==> config.mk <==
export PLATFORM = asap7
export DESIGN_NAME = fetch_stage
export DESIGN_NICKNAME = d
export VERILOG_FILES = /design/src/rtl/fetch_stage_pkg.sv /design/src/rtl/fetch_stage.sv
export SDC_FILE = /design/constraint.sdc
export NUM_CORES = 1
export LEC_CHECK = 0
export ABC_AREA = 1
export BUFFER_PORTS_ARGS = -buffer_cell BUFx4_ASAP7_75t_R
export CAP_MARGIN = 20
export CORE_ASPECT_RATIO = 1.2
export CORE_MARGIN = 1
export CORE_UTILIZATION = 59
export CORNER = TC
export CTS_BUF_LIST = BUFx16f_ASAP7_75t_R
export CTS_CLUSTER_SIZE = 14
export DETAILED_ROUTE_END_ITERATION = 6
export GPL_ROUTABILITY_DRIVEN = 0
export HOLD_SLACK_MARGIN = 2.0
export PLACE_DENSITY = 0.82
export SLEW_MARGIN = 40
export SYNTH_ARGS = -nofsm -noshare
export SYNTH_HDL_FRONTEND = slang
export SYNTH_SLANG_ARGS = --single-unit
==> constraint.sdc <==
# times in ps, capacitances in fF
create_clock -name clk -period 970 [get_ports clk]
set_clock_uncertainty 5 [all_clocks]
set_input_delay 194 -clock clk [delete_from_list [all_inputs] [get_ports clk]]
set_output_delay 194 -clock clk [all_outputs]
set_load 2 [all_outputs]
==> src/rtl/fetch_stage_pkg.sv <==
// Shared definitions for the RV32I fetch stage: defaults and fetch FSM encodings.
package fetch_stage_pkg;

    // addi x0, x0, 0
    localparam logic [31:0] DefaultNopInstr = 32'h0000_0013;
    localparam logic [31:0] DefaultResetPc  = 32'h0000_0000;

    typedef enum logic [1:0] {
        StIdle = 2'd0,  // reset state, no request yet
        StWait = 2'd1,  // request outstanding on the current path
        StFull = 2'd2,  // skid holds a fetched instruction, no request
        StDrop = 2'd3   // outstanding request belongs to a squashed path
    } fetch_state_e;

    // Clear the byte offset of a redirect address.
    function automatic logic [31:0] wordAlign(input logic [31:0] addr);
        return addr & ~32'd3;
    endfunction

endpackage

==> src/rtl/fetch_stage.sv <==
// Instruction-fetch stage: PC, imem request handshake, one-entry skid buffer
// and the IF/ID pipeline register. Redirects from EX override stalls.
module fetch_stage
    import fetch_stage_pkg::*;
#(
    parameter logic [31:0] RESET_PC  = DefaultResetPc,
    parameter logic [31:0] NOP_INSTR = DefaultNopInstr
) (
    input  logic        clk,
    input  logic        rst,
    input  logic        PCWrite,
    input  logic        IFIDWrite,
    input  logic        branch_taken,
    input  logic [31:0] branch_target,
    output logic        imem_req,
    output logic [31:0] imem_addr,
    input  logic        imem_ready,
    input  logic [31:0] imem_rdata,
    output logic [31:0] IFID_PC,
    output logic [31:0] IFID_Instr,
    output logic        IFID_Valid
);

    fetch_state_e state_q;
    logic [31:0]  pc_q;
    logic [31:0]  fetch_addr_q;
    logic [31:0]  skid_q;
    logic         skid_valid_q;

    logic         advance;
    logic         complete;
    logic [31:0]  target;
    logic [31:0]  pc_plus4;

    // A mismatched PCWrite/IFIDWrite pair is treated as a stall.
    assign advance  = PCWrite & IFIDWrite;
    assign complete = imem_req & imem_ready;
    assign target   = wordAlign(branch_target);
    assign pc_plus4 = pc_q + 32'd4;

    // Request is decoded from the state so reset drops it without a clock edge.
    assign imem_req  = (state_q == StWait) || (state_q == StDrop);
    assign imem_addr = fetch_addr_q;

    // Fetch FSM, PC, skid buffer and IF/ID register.
    always_ff @(posedge clk or posedge rst) begin
        if (rst) begin
            state_q      <= StIdle;
            pc_q         <= RESET_PC;
            fetch_addr_q <= RESET_PC;
            skid_q       <= NOP_INSTR;
            skid_valid_q <= 1'b0;
            IFID_PC      <= 32'd0;
            IFID_Instr   <= NOP_INSTR;
            IFID_Valid   <= 1'b0;
        end else if (branch_taken) begin
            pc_q <= target;
            if (state_q == StDrop) begin
                // Squashed request still in flight; it will restart from the new PC.
                state_q <= StDrop;
            end else begin
                IFID_PC      <= target;
                IFID_Instr   <= NOP_INSTR;
                IFID_Valid   <= 1'b0;
                skid_valid_q <= 1'b0;
                if (state_q == StWait && !complete) begin
                    // Address must stay stable until the stale request completes.
                    state_q <= StDrop;
                end else begin
                    fetch_addr_q <= target;
                    state_q      <= StWait;
                end
            end
        end else begin
            unique case (state_q)
                StIdle: begin
                    fetch_addr_q <= pc_q;
                    state_q      <= StWait;
                end
                StWait: begin
                    if (complete && advance) begin
                        IFID_PC      <= fetch_addr_q;
                        IFID_Instr   <= imem_rdata;
                        IFID_Valid   <= 1'b1;
                        pc_q         <= pc_plus4;
                        fetch_addr_q <= pc_plus4;
                    end else if (complete) begin
                        skid_q       <= imem_rdata;
                        skid_valid_q <= 1'b1;
                        state_q      <= StFull;
                    end else if (advance) begin
                        IFID_PC    <= pc_q;
                        IFID_Instr <= NOP_INSTR;
                        IFID_Valid <= 1'b0;
                    end
                end
                StFull: begin
                    if (advance) begin
                        IFID_PC      <= pc_q;
                        IFID_Instr   <= skid_q;
                        IFID_Valid   <= skid_valid_q;
                        skid_valid_q <= 1'b0;
                        pc_q         <= pc_plus4;
                        fetch_addr_q <= pc_plus4;
                        state_q      <= StWait;
                    end
                end
                StDrop: begin
                    if (complete) begin
                        fetch_addr_q <= pc_q;
                        state_q      <= StWait;
                    end
                end
                default: state_q <= StIdle;
            endcase
        end
    end

endmodule
Word level (Yosys, flattened, before mapping)
Cells that the tools add are included.
- register bits after elaboration: 164
- input port bits: 70
- output and inout bits: 98
- word-level logic and storage cells: 80
- add/sub/neg operators: 1
- equality and inequality tests: 13
- mux-type cells: 41
- bitwise logic cells: 4
- reduce and logical (&&, ||, !) cells: 13
- operator list (cell ; count):
    $mux W32 ; 18
    $pmux W32 S2 ; 3
    $pmux W32 S4 ; 1
    $add A32 B3 Y32 const B ; 1
    $reduce_and A5 Y1 ; 3
    $mux W2 ; 7
    $ne A3 B3 Y1 const B ; 4
    $mux W1 ; 9
    $ne A4 B3 Y1 const B ; 2
    $pmux W2 S4 ; 1
    $reduce_and A4 Y1 ; 2
    $ne A2 B2 Y1 const B ; 3
    $reduce_and A3 Y1 ; 2
    $eq A2 B2 Y1 const B ; 2
    $pmux W1 S2 ; 2
    $ne A3 B2 Y1 const B ; 1
    $reduce_bool A3 Y1 ; 1
    $and A1 B1 Y1 ; 2
    $eq A2 B1 Y1 const B ; 1
    $logic_and A1 B1 Y1 ; 2
    $logic_not A2 Y1 ; 1
    $not A1 Y1 ; 2
    $logic_not A1 Y1 ; 1
    $logic_or A1 B1 Y1 ; 1

Longest topological paths before layout
Gate-level depths: netlist of the first run.
- depth after elaboration: 8
- gate-level depth with buffers: 10
- gate-level depth less buffers: 8

Worst setup path before layout of the first run
OpenSTA, ideal clock, no wires.
- path kind: input -> register
- start: input port branch_taken
- end: register fetch_addr_q[11], in the netlist imem_addr[11]
- setup time: 23.9 ps
- data arrival time: 407.1 ps
- data required time: 941.1 ps
- path slack: 534.1 ps
- stages on the path: 8
- buffers on the path: 3
- path through: BUFx3 INVx1 AND3x1 AO21x1 BUFx3 BUFx2 NOR3x1 AOI21x1
- word-level cells in the longest chain between the ends: 2
- elaborated cells on any way between the ends: 6
- those cells by class: eq/ne: 4; mux: 1; reduce/logical: 1
- ends and longest elaborated chain (item ; RTL line ; source):
    start: declaration ; fetch_stage.sv:13 ; input logic branch_taken,
    $ne A3 B2 Y1 (no source line), or another cell as far along ; - ;
    $reduce_and A5 Y1 (no source line) ; - ;
    end signal: assignment ; fetch_stage.sv:70 ; fetch_addr_q <= target;
    end signal: assignment ; fetch_stage.sv:77 ; fetch_addr_q <= pc_q;
    end signal: assignment ; fetch_stage.sv:86 ; fetch_addr_q <= pc_plus4;
    end: declaration ; fetch_stage.sv:26 ; logic [31:0] fetch_addr_q;
Several ways; a longest one is shown, not always the timed one.
A chain may end at the register's enable or synchronous reset.

Worst setup path after layout of the first run
- start: input port branch_taken
- end: register IFID_PC[17]
- word-level cells in the longest chain between the ends: 2
- elaborated cells on any way between the ends: 5
- those cells by class: eq/ne: 2; mux: 1; reduce/logical: 2
- ends and longest elaborated chain (item ; RTL line ; source):
    $ne A4 B3 Y1 (no source line), or another cell as far along ; - ;
    $reduce_and A3 Y1 (no source line) ; - ;
    end signal: assignment ; fetch_stage.sv:62 ; IFID_PC <= target;
    end signal: assignment ; fetch_stage.sv:82 ; IFID_PC <= fetch_addr_q;
    end signal: assignment ; fetch_stage.sv:92 ; IFID_PC <= pc_q;
    end: declaration ; fetch_stage.sv:19 ; output logic [31:0] IFID_PC,
Several ways; a longest one is shown, not always the timed one.

==> summary.md, run 1 <==
| Metric | Value |
|---|---|
| Worst setup EP type | flop |
| Ant. Diodes | 0 |
| Port Buffers | 165 |
| Die width | 16.9 µm |
| Comb power frac | 0.540 |
| Grt ovf | 0 |
| M4 wire length | 332 µm |
| Largest net degree at the start of global routing | just under 90 |
| CTS tree | done |
| Sequential area share after synthesis | 0.390 |
| Root buffer cell | BUFx16f |
| Internal power | between 700 and 800 µW |
| Hold Path Class | reg2reg |
| Final WL | 3230 µm |
| Required time of the worst setup path | 997 ps |
| Outcome | finished clean |
| Via density | 6.93 |
| Tot GR Track Use | 0.120 |
| Worst path max stage delay | 64 ps |
| WS Path Type | in2reg |
| Crit path cell chain | BUFx4, INVx3, AND2x2, INVx8, AND3x1, BUFx3, NOR2x1, AOI21x1 |
| M3 Wirelength | roughly 1700 µm |
| Standard-cell rows | 65 |
| Syn. warnings | 1 |
| CP Max Fanout | 43 |
| Htree depth | 4 |
| Number of fillers in the final layout | 1346 |
| Power Density | between 6000 and 7000 nW/µm² |
| Sequential Area | 61.0 µm² |
| Switching pwr | 558 µW |
| Rel. slew slack | 0.411 |
| Core Box Area | 260 µm² |
| Setup violations, final | 0 |
| Post-CTS resize count | 0 |
| Clock Latency Late Sink | just over 60 ps |
| IO Pins | approximately 170 |
| Max cap viols | 0 |
| RSZ-0062 raised after global routing | false |
| Fraction of layout cells with a size suffix above 1 | 0.208 |
| Worst setup SP type | input port |
| Final hold vios | 0 |
| Drt wl/cell | approximately 2.0 µm |
| Tcrit/Tclk final | 0.541 |
| Post-synthesis cell count | around 1200 |
| Peak supply drop | 2470 µV |
| CTS Hold Bufs | 0 |
| R2R Setup Slk | 533 ps |
| Sequential share of power | 0.290 |
| Final setup TNS | 0 ps |
| Clock power share | 0.169 |
| NumNets Final | roughly 1500 |
| Setup Buffers After CTS | 0 |
| Vias | 11200 |
| Sw Share | 0.437 |
| Fin. max-slew vios | 0 |
| Synth unique cells | 31 |
| Clk sink count | approximately 160 |
| Clock Path Buffers | 2 |
| WP data arrival | 552 ps |
| Cell Area, Synth | between 150 and 200 µm² |
| Vias in the first global route | 10500 |
| Worst slew pin tran | 189 ps |
| P&R area growth vs syn | 22.2% |
| DR iter-0 viols | around 220 |
| Pleak | ~140 nW |
| DP HPWL | between 2000 and 2500 µm |
| Die area | about 330 µm² |
| Residual DRC | 0 |
| Drt pass-1 iters | 4 |
| Clock transition at path regs | 13 ps |
| Worst hold slack | 50.1 ps |
| Starting Density | 0.602 |
| Final Critical Period | 525 ps |
| Fmax | roughly 1900 MHz |
| DIE HEIGHT | 19.8 µm |
| Post-route design area | around 190 µm² |
| First-pass GRT wire length | 5260 µm |
| #FFs+latches synth | 161 |
| Top layer in use | M5 |
| CTS buffer count | 17 |
| Slowest cell on crit path | BUFx3 |
| Placed cell area | about 180 µm² |
| Final ANT Viol Nets | 0 |
| M2 Routed Length | 1120 µm |
| Mean Syn Cell Area | between 0.1 and 0.15 µm² |
| Multi-input logic area | 81.5 µm² |
| Overall Power | 1.28 mW |
final timing paths:
path / from / to / cells after the start
setup / recovery: branch_taken / IFID_PC[17] / 8
hold / removal: IFID_Instr[14] / IFID_Instr[14] / 1
min in group asynchronous: rst / IFID_PC[23] / 2
setup reg to reg: state_q[0] / IFID_Instr[25] / 6
hold reg to reg: IFID_Instr[14] / IFID_Instr[14] / 1
max in group asynchronous: rst / skid_q[0] / 6
flip-flops by register name, summed over array words and instances, names as in the netlist:
register	cells
pc_q	30
imem_addr	31
skid_valid_q	1
IFID_Valid	1
state_q	2
IFID_PC	32
skid_q	32
IFID_Instr	32
power groups by stage:
stage / clock network (mW) / registers [mW] / logic [mW]
6_report: 0.216 / 0.370 / 0.690
5_1_grt: 0.224 / 0.375 / 0.723
4_1_cts: 0.217 / 0.371 / 0.680
3_5_place_dp: 0 / 0.374 / 0.676
3_3_place_gp: 0 / 0.372 / 0.651
2_1_floorplan: 0 / 0.368 / 0.542
cell families (layout without fill, tap and decap cells):
| group | after synthesis | in the layout | share of synthesized area |
|---|---|---|---|
| AND/OR/NAND/NOR | 416 | 416 | 0.275 |
| AO/OA/AOI/OAI | 319 | 319 | 0.232 |
| buffers and inverters | 253 | 408 | 0.0888 |
| flip-flops | 161 | 161 | 0.390 |
| XOR/XNOR | 14 | 14 | 0.0144 |
| other | 1 | 161 | 0.000280 |
routing by layer:
metal	vias to the layer above	GRT usage
M2	6190	0.271
M7	-	0
M3	665	0.257
M4	103	0.0285
M6	0	0
M5	0	0.0289
M1	4196	-
critical path, delay by kind of cell:
family                 cells  cell delay [ps]
buffers and inverters      4              183
and+or+nand+nor            3              114
AOI/OAI and AO/OA          1               19
through the flow:
stage	instances	util	setup WS, ps
2_1_floorplan	1324	-	150
3_3_place_gp	1561	0.691	340
3_5_place_dp	1569	0.700	380
4_1_cts	1601	0.726	444
5_1_grt	1609	0.736	435
6_report	1609	0.736	445
cells in the mapped netlist:
library cell	number	area share
INVx2	3	0.0011
OR3x1	4	0.0022
AO21x1	97	0.054
OA21x2	7	0.0046
INVx3	1	0.00047
BUFx6f	6	0.0056
NAND2x2	3	0.0028
BUFx2	46	0.021
AND2x2	40	0.022
OAI21x1	25	0.019
AOI22x1	29	0.027
NAND2x1	68	0.038
INVx1	180	0.050
OAI22x1	30	0.028
AO31x2	1	0.0015
OR2x2	4	0.0022
NOR2x2	4	0.0037
TIEHIx1	1	0.00028
BUFx3	16	0.0089
AOI21x1	124	0.092
INVx8	1	0.00093
OA211x2	4	0.0030
XOR2x2	14	0.014
AND3x1	28	0.016
NOR3x1	53	0.054
OR4x1	1	0.00065
AOI211x1	1	0.0011
DFFASRHQNx1	161	0.39
NOR2x1	180	0.10
NAND3x1	31	0.032
AOI221x1	1	0.0013
cells in the final DEF (no fill, tap or decap), types with 3 or more instances in the layout:
cell         instances
OAI22x1             30
OA21x2               7
AO21x1              96
INVx3                5
BUFx16f             24
INVx2                7
AOI22x1             29
OAI21x1             25
TIEHIx1            161
XOR2x2              14
NOR2x2               4
OA211x2              4
AOI21x1            124
BUFx4              165
AND3x1              28
NAND3x1             31
BUFx3                8
INVx1              179
NAND2x2              3
NAND2x1             68
NOR2x1             180
NOR3x1              53
INVx4                4
BUFx12               3
OR2x2                4
DFFASRHQNx1        161
OR3x1                4
AND2x2              40
area by class of cell:
cell class,instances,share of cell area
Clock inverter,15,0.00725
Timing Repair Buffer,191,0.118
Inverter,185,0.0437
Tap cell,130,0.0198
Tie cell,161,0.0369
Sequential cell,161,0.319
Multi-Input combinational cell,749,0.426
Clock buffer,17,0.0285
No activity file was read; power rests on OpenSTA's default activity.
==> inputs of run 2 (changes only) <==
--- a/config.mk
+++ b/config.mk
@@ -5,19 +5,19 @@
 export SDC_FILE = /design/constraint.sdc
 export NUM_CORES = 1
 export LEC_CHECK = 0
-export ABC_AREA = 1
+export ABC_AREA = 0
 export BUFFER_PORTS_ARGS = -buffer_cell BUFx4_ASAP7_75t_R
 export CAP_MARGIN = 20
 export CORE_ASPECT_RATIO = 1.2
 export CORE_MARGIN = 1
-export CORE_UTILIZATION = 59
+export CORE_UTILIZATION = 53
 export CORNER = TC
 export CTS_BUF_LIST = BUFx16f_ASAP7_75t_R
 export CTS_CLUSTER_SIZE = 14
 export DETAILED_ROUTE_END_ITERATION = 6
 export GPL_ROUTABILITY_DRIVEN = 0
 export HOLD_SLACK_MARGIN = 2.0
-export PLACE_DENSITY = 0.82
+export PLACE_DENSITY = 0.78
 export SLEW_MARGIN = 40
 export SYNTH_ARGS = -nofsm -noshare
 export SYNTH_HDL_FRONTEND = slang
==> constraint.sdc (replaced) <==
# times in ps, capacitances in fF
create_clock -name clk -period 480 [get_ports clk]
set_clock_uncertainty 5 [all_clocks]
set_input_delay 96 -clock clk [delete_from_list [all_inputs] [get_ports clk]]
set_output_delay 96 -clock clk [all_outputs]
set_load 2 [all_outputs]
==> summary.md, run 2 <==
| Metric | Value |
|---|---|
| M2 Routed Length | 1100 µm (was 1120 µm) |
| Ant. Diodes | 0 (unchanged) |
| Placed cell area | 167 µm² (was 182 µm²) |
| CTS Hold Bufs | 0 (unchanged) |
| Post-CTS resize count | 0 (unchanged) |
| Mean Syn Cell Area | 0.137 µm² (was 0.134 µm²) |
| Final ANT Viol Nets | 0 (unchanged) |
| CP bufs+invs | 1 (was 4) |
| Worst path max stage delay | 93 ps (was 64 ps) |
| Root buffer cell | BUFx16f (unchanged) |
| Grt ovf | 0 (unchanged) |
| DR iter-0 viols | 303 (was 221) |
| M4 wire length | 425 µm (was 332 µm) |
| Setup violations, final | 0 (unchanged) |
| CP Launch Point | pc_q[10] (was branch_taken) |
| Post-synth top cells | 161 x DFFASRHQNx1, 153 x INVx1, 90 x OA21x2, 84 x NAND2x1, 79 x BUFx2 (was 180 x INVx1, 180 x NOR2x1, 161 x DFFASRHQNx1, 124 x AOI21x1, 97 x AO21x1) |
| Comb power frac | 0.359 (was 0.540) |
| Starting Density | 0.539 (was 0.602) |
| Post-synthesis async set-or-reset flop share | 1.00 (unchanged) |
| Count leader, synth | DFFASRHQNx1 |
| Peak supply drop | 4070 µV (was 2470 µV) |
| Cell Area, Synth | 144 µm² (was 156 µm²) |
| CP delay by family, top | simple AND/OR/NAND/NOR gates (was buffers and inverters) |
| Synth unique cells | 35 (was 31) |
| Fin. max-slew vios | 0 (unchanged) |
| Final hold vios | 0 (unchanged) |
| Area share of the largest cell type after synthesis | 0.425 (was 0.390) |
| Fmax | between 2000 and 3000 MHz |
| First-pass GRT wire length | 5240 µm (was 5260 µm) |
| Residual DRC | 0 (unchanged) |
| Drt wl/cell | 2.25 µm (was 2.01 µm) |
| Most frequent cells in the layout | 165 x BUFx4, 161 x DFFASRHQNx1, 161 x TIEHIx1, 152 x INVx1, 90 x OA21x2 (was 180 x NOR2x1, 179 x INVx1, 165 x BUFx4, 161 x DFFASRHQNx1, 161 x TIEHIx1) |
| Worst setup EP type | flop (unchanged) |
| Pleak | 125 nW (was 136 nW) |
| Hold Path Class | reg2reg (unchanged) |
| Die area | 341 µm² (was 334 µm²) |
| Vias | 11200 (about the same) |
| M4 Resource Use GR | 0.0326 (was 0.0285) |
| Vias in the first global route | 10100 (was 10500) |
| M3 usage | 0.240 (was 0.257) |
| NumNets Final | 1399 (was 1536) |
| Switching pwr | 550 µW (was 558 µW) |
| Final Critical Period | ~390 ps |
| Clock power share | 0.270 (was 0.169) |
| Worst setup SP type | flop (was input port) |
| CP Max Fanout | 44 (was 43) |
| M3 Wirelength | 1700 µm (was 1680 µm) |
| Clock Latency Late Sink | 65 ps (was 61 ps) |
| Most common cell after layout, fill and taps aside | BUFx4 (was NOR2x1) |
| IO Pins | 168 (unchanged) |
| Tcrit/Tclk final | 0.820 |
| Required time of the worst setup path | 509 ps (was 997 ps) |
| Sequential share of power | 0.371 (was 0.290) |
| Placed Cells | 1442 (was 1569) |
| Via density | 7.61 (was 6.93) |
| DP HPWL | 2280 µm (was 2300 µm) |
| Drt pass-1 iters | 4 (unchanged) |
| Rel. slew slack | 0.459 (was 0.411) |
| WP data arrival | 423 ps (was 552 ps) |
| Standard-cell rows | 66 (was 65) |
| Max cap viols | 0 (unchanged) |
| Internal power | 1.02 mW (was 718 µW) |
| Final setup TNS | 0 ps (unchanged) |
| Sequential area share after synthesis | 0.425 (was 0.390) |
| Die width | 17.0 µm (was 16.9 µm) |
| Setup Buffers After CTS | 0 (unchanged) |
| Largest net degree at the start of global routing | 68 (was 89) |
| Overall Power | 1.57 mW (was 1.28 mW) |
| DIE HEIGHT | 20.0 µm (was 19.8 µm) |
| Crit path cell chain | OR4x2, OR3x1, BUFx3, OA21x2, OR3x1, AOI22x1 (was BUFx4, INVx3, AND2x2, INVx8, AND3x1, BUFx3, NOR2x1, AOI21x1) |
| Hold_sp | IFID_Instr[17] (was IFID_Instr[14]) |
| Worst slew pin tran | 173 ps (was 189 ps) |
| Syn. warnings | 1 (unchanged) |
| Fraction of layout cells with a size suffix above 1 | 0.282 (was 0.208) |
| Main area contributors after synthesis | DFFASRHQNx1 42%, OA21x2 6.4%, AOI22x1 5.7% (was DFFASRHQNx1 39%, NOR2x1 10%, AOI21x1 9.2%) |
| CTS buffer count | 17 (unchanged) |
| R2R Path Start | pc_q[10] (was state_q[0]) |
| CTS tree | done (unchanged) |
| Htree depth | 4 (unchanged) |
| Area leader, netlist | DFFASRHQNx1 (unchanged) |
| Core Box Area | 267 µm² (was 260 µm²) |
| P&R area growth vs syn | 20.7% (was 22.2%) |
| Clock transition at path regs | 13 ps (about the same) |
| Port Buffers | 165 (unchanged) |
| Tot GR Track Use | 0.118 (was 0.120) |
| Outcome | finished clean (unchanged) |
| WS Path Type | reg2reg (was in2reg) |
| CP most frequent cell | OR3x1 |
| Final WL | 3310 µm (was 3230 µm) |
| Grt M2 use | 0.280 (was 0.271) |
| RSZ-0062 raised after global routing | false (unchanged) |
| Layout Cells excl Fill | 1471 (was 1609) |
| #FFs+latches synth | 161 (unchanged) |
| Clock Path Buffers | 2 (unchanged) |
| Sw Share | 0.351 (was 0.437) |
| Slowest cell on crit path | DFFASRHQNx1 (was BUFx3) |
| Power Density | 9020 nW/µm² (was 6680 nW/µm²) |
| Clk sink count | 161 (unchanged) |
| Biggest regs | IFID_Instr: 32 flops, IFID_PC: 32 flops, skid_q: 32 flops (unchanged) |
| Prevailing post-synth register cell | DFFASRHQNx1 (unchanged) |
| Number of fillers in the final layout | 1405 (was 1346) |
| GRT busiest layer | M2 (unchanged) |
| Post-synthesis cell count | 1048 (was 1164) |
| Post-route design area | 173 µm² (was 191 µm²) |
## run 2: cell count changes after synthesis, sizes merged, moves of 22 or more
cell   delta
BUF      +25
OA21     +83
AOI21    -79
INV      -32
NOR2    -169
OA211    +27
NOR3     -47
AND3     +33
AOI22    +27
AND2     -28
NAND3    -30
OR3      +44
AO21     -32
OR4      +22
## run 2: final cells by class
| class | instances | area [µm²] | share of cell area |
|---|---|---|---|
| Clock buffer | 17 | 5.45 | 0.0314 |
| Clock inverter | 12 | 0.875 | 0.00504 |
| Inverter | 153 | 6.75 | 0.0389 |
| Multi-Input combinational cell | 640 | 68.4 | 0.394 |
| Sequential cell | 161 | 61.0 | 0.352 |
| Tap cell | 132 | 3.85 | 0.0222 |
| Tie cell | 161 | 7.04 | 0.0406 |
| Timing Repair Buffer | 195 | 20.0 | 0.116 |
## run 2: through the flow
stage | hold WS, ps | util | setup slack [ps]
final | 51.8 | 0.651 | 86.4
after global placement | 51.6 | 0.626 | 75.5
after floorplan | 50.0 | - | 67.5
after CTS | 50.6 | 0.651 | 90.8
after global routing | 53.0 | 0.651 | 81.2
after detailed placement | 52.1 | 0.627 | 70.4
## run 2: path summary, 6_finish.rpt
path	to	slack, ps	cells after the start
max in group asynchronous	IFID_Instr[16]	267	3
hold reg to reg	IFID_Instr[17]	52	1
setup / recovery	imem_addr[24]	86	6
min in group asynchronous	IFID_Instr[2]	70	2
hold / removal	IFID_Instr[17]	52	1
setup reg to reg	imem_addr[24]	86	6
## run 2: kinds of logic (layout without fill, tap and decap cells)
kind of cell | Yosys count | after routing | synth area share
AOI/OAI and AO/OA | 357 | 357 | 0.289
DFF | 161 | 161 | 0.425
xor gates and xnor gates | 12 | 12 | 0.0137
buffers and inverters | 246 | 377 | 0.0987
adders and majority gates | 1 | 1 | 0.000914
other | 1 | 161 | 0.000305
and+or+nand+nor | 270 | 270 | 0.173
## run 2: power by group through the flow
stage / Sequential (mW) / Clock (mW) / Combinational (mW)
after floorplan: 0.564 / 0 / 0.420
after global placement: 0.584 / 0 / 0.555
after detailed placement: 0.586 / 0 / 0.561
after CTS: 0.580 / 0.426 / 0.563
after global routing: 0.588 / 0.437 / 0.588
final: 0.581 / 0.422 / 0.563
## run 2: per-layer routing
layer  vias up  share of wire
M1        4002              -
M2        6221           0.33
M3         878           0.51
M4          96           0.13
M5           0          0.026
M6           0              0
M7           -              0
==> inputs of run 3 (changes only) <==
--- a/config.mk
+++ b/config.mk
@@ -5,19 +5,19 @@
 export SDC_FILE = /design/constraint.sdc
 export NUM_CORES = 1
 export LEC_CHECK = 0
-export ABC_AREA = 0
+export ABC_AREA = 1
 export BUFFER_PORTS_ARGS = -buffer_cell BUFx4_ASAP7_75t_R
 export CAP_MARGIN = 20
 export CORE_ASPECT_RATIO = 1.2
 export CORE_MARGIN = 1
-export CORE_UTILIZATION = 53
+export CORE_UTILIZATION = 59
 export CORNER = TC
 export CTS_BUF_LIST = BUFx16f_ASAP7_75t_R
 export CTS_CLUSTER_SIZE = 14
 export DETAILED_ROUTE_END_ITERATION = 6
 export GPL_ROUTABILITY_DRIVEN = 0
 export HOLD_SLACK_MARGIN = 2.0
-export PLACE_DENSITY = 0.78
+export PLACE_DENSITY = 0.82
 export SLEW_MARGIN = 40
 export SYNTH_ARGS = -nofsm -noshare
 export SYNTH_HDL_FRONTEND = slang
==> constraint.sdc (replaced) <==
# times in ps, capacitances in fF
create_clock -name clk -period 410 [get_ports clk]
set_clock_uncertainty 5 [all_clocks]
set_input_delay 82 -clock clk [delete_from_list [all_inputs] [get_ports clk]]
set_output_delay 82 -clock clk [all_outputs]
set_load 2 [all_outputs]
==> summary.md, run 3 (same netlist as run 1, synthesis figures left out) <==
| Metric | Value |
|---|---|
| Outcome | finished clean (unchanged) |
| M3 Wirelength | 1720 µm (was 1700 µm) |
| CTS Hold Bufs | 0 (unchanged) |
| Largest net degree at the start of global routing | 79 (was 68) |
| Vias | 11100 (was 11200) |
| Standard-cell rows | 65 (was 66) |
| CTS tree | done (unchanged) |
| Residual DRC | 0 (unchanged) |
| Root buffer cell | BUFx16f (unchanged) |
| Core Util, Final | 0.732 (was 0.651) |
| Fin. max-slew vios | 0 (unchanged) |
| Drt wl/cell | 2.02 µm (was 2.25 µm) |
| IO Pins | 168 (unchanged) |
| First-pass GRT wire length | 5270 µm (was 5240 µm) |
| Drt pass-1 iters | 4 (unchanged) |
| Most common cell after layout, fill and taps aside | NOR2x1 (was BUFx4) |
| Slowest cell on crit path | DFFASRHQNx1 (unchanged) |
| WS Path Type | reg2reg (unchanged) |
| Final Critical Period | 370 ps (was 394 ps) |
| Tot GR Track Use | 0.121 (was 0.118) |
| M2 Routed Length | 1130 µm (was 1100 µm) |
| DR iter-0 viols | 175 (was 303) |
| Clock Path Buffers | 2 (unchanged) |
| Hold Path Class | in2async (was reg2reg) |
| WP data arrival | 401 ps (was 423 ps) |
| Final ANT Viol Nets | 0 (unchanged) |
| Ant. Diodes | 0 (unchanged) |
| Biggest regs | IFID_Instr: 32 flops, IFID_PC: 32 flops, skid_q: 32 flops (unchanged) |
| Clock transition at path regs | 13 ps (about the same) |
| Worst path max stage delay | 70 ps (was 93 ps) |
| Worst setup EP type | flop (unchanged) |
| DP HPWL | 2390 µm (was 2280 µm) |
| RSZ-0062 raised after global routing | false (unchanged) |
| Final WL | 3270 µm (was 3310 µm) |
| Port Buffers | 165 (unchanged) |
| DIE HEIGHT | 19.8 µm (was 20.0 µm) |
| R2R Path Start | state_q[1] (was pc_q[10]) |
| Clock Latency Late Sink | 62 ps (was 65 ps) |
| Pleak | 133 nW (was 125 nW) |
| Worst slew pin tran | 137 ps (was 173 ps) |
| Setup violations, final | 0 (unchanged) |
| Core Box Area | 260 µm² (was 267 µm²) |
| Peak supply drop | 6250 µV (was 4070 µV) |
| Crit path cell chain | INVx1, NAND2x2, NAND2x2, NOR2x2, INVx1, AND3x1, BUFx6f, NOR2x1, AOI21x1 (was OR4x2, OR3x1, BUFx3, OA21x2, OR3x1, AOI22x1) |
| Power Density | 15800 nW/µm² (was 9020 nW/µm²) |
| Clk sink count | 161 (unchanged) |
| Worst setup SP type | flop (unchanged) |
| Htree depth | 4 (unchanged) |
| Via density | 6.86 (was 7.61) |
| Die width | 16.9 µm (was 17.0 µm) |
| Final hold vios | 0 (unchanged) |
| Final setup TNS | 0 ps (unchanged) |
| NumNets Final | 1542 (was 1399) |
| Vias in the first global route | 10500 (was 10100) |
| Max cap viols | 0 (unchanged) |
| Die area | 334 µm² (was 341 µm²) |
| Fraction of layout cells with a size suffix above 1 | 0.212 (was 0.282) |
| CTS buffer count | 17 (unchanged) |
| Post-CTS resize count | 0 (unchanged) |
| Setup Buffers After CTS | 0 (unchanged) |
| Grt ovf | 0 (unchanged) |
| P&R area growth vs syn | 21.5% (was 20.7%) |
| Rel. slew slack | 0.571 (was 0.459) |
| Most frequent cells in the layout | 180 x NOR2x1, 177 x INVx1, 165 x BUFx4, 161 x DFFASRHQNx1, 161 x TIEHIx1 (was 165 x BUFx4, 161 x DFFASRHQNx1, 161 x TIEHIx1, 152 x INVx1, 90 x OA21x2) |
| CP Launch Point | state_q[1] (was pc_q[10]) |
| Starting Density | 0.602 (was 0.539) |
| Fmax | 2710 MHz (was 2540 MHz) |
| Required time of the worst setup path | 441 ps (was 509 ps) |
| CP Max Fanout | 36 (was 44) |
| M4 wire length | 336 µm (was 425 µm) |
| Tcrit/Tclk final | 0.901 (was 0.820) |
-- run 3: cell count changes in the layout (fill, tap and decap cells not counted), sizes merged, moves of 30 or more --
cell,before,now
AND3,61,28
AO21,65,97
AOI21,45,124
INV,165,198
NAND3,1,31
NOR2,15,184
NOR3,6,53
OA21,90,7
OR3,48,4
-- run 3: power by group --
part / switching [mW] / internal [mW]
sequential: 0.145 / 0.732
clock: 0.223 / 0.303
combinational: 0.961 / 0.636
total: 1.33 / 1.67
-- run 3: worst paths after layout --
path	to	cells after the start	slack, ps
max	IFID_PC[17]	9	40
min	IFID_PC[22]	2	34
max reg2reg	IFID_PC[17]	9	40
min reg2reg	IFID_Instr[30]	1	50
max in group asynchronous	skid_q[0]	3	257
min in group clk	IFID_Instr[17]	3	44
-- run 3: per-stage QoR --
step | power, mW | area (µm²) | setup WS [ps] | hold slack, ps | instances
after CTS | 3.00 | 189 | 60.3 | 42.6 | 1611
after global placement | 2.45 | 182 | 37.9 | 50.3 | 1580
final | 3.00 | 190 | 40.5 | 33.9 | 1614
after floorplan | 2.15 | 163 | 11.5 | 48.9 | 1324
after global routing | 3.10 | 190 | 37.4 | 33.7 | 1614
after detailed placement | 2.47 | 182 | 34.6 | 51.0 | 1580
-- run 3: worst max-delay path: cells and delay by family (launching register included) --
family	cells	cell delay, ps
buffers and inverters	3	75
and+or+nand+nor	5	135
AOI/OAI and AO/OA	1	18
DFF	1	70
-- run 3: layer usage --
metal	global-route usage	part of all wire
M2	0.269	0.34
M3	0.262	0.52
M4	0.0311	0.10
M5	0.0247	0.027
M6	0	0
M7	0	0
-- run 3: cell type report --
cell class                      count  area, µm²
Fill cell                        1309       69.6
Clock buffer                       17       5.45
Sequential cell                   161       61.0
Multi-Input combinational cell    749       81.5
Tie cell                          161       7.04
Inverter                          185       8.37
Clock inverter                     14       1.59
Tap cell                          130       3.79
Timing Repair Buffer              197       21.3
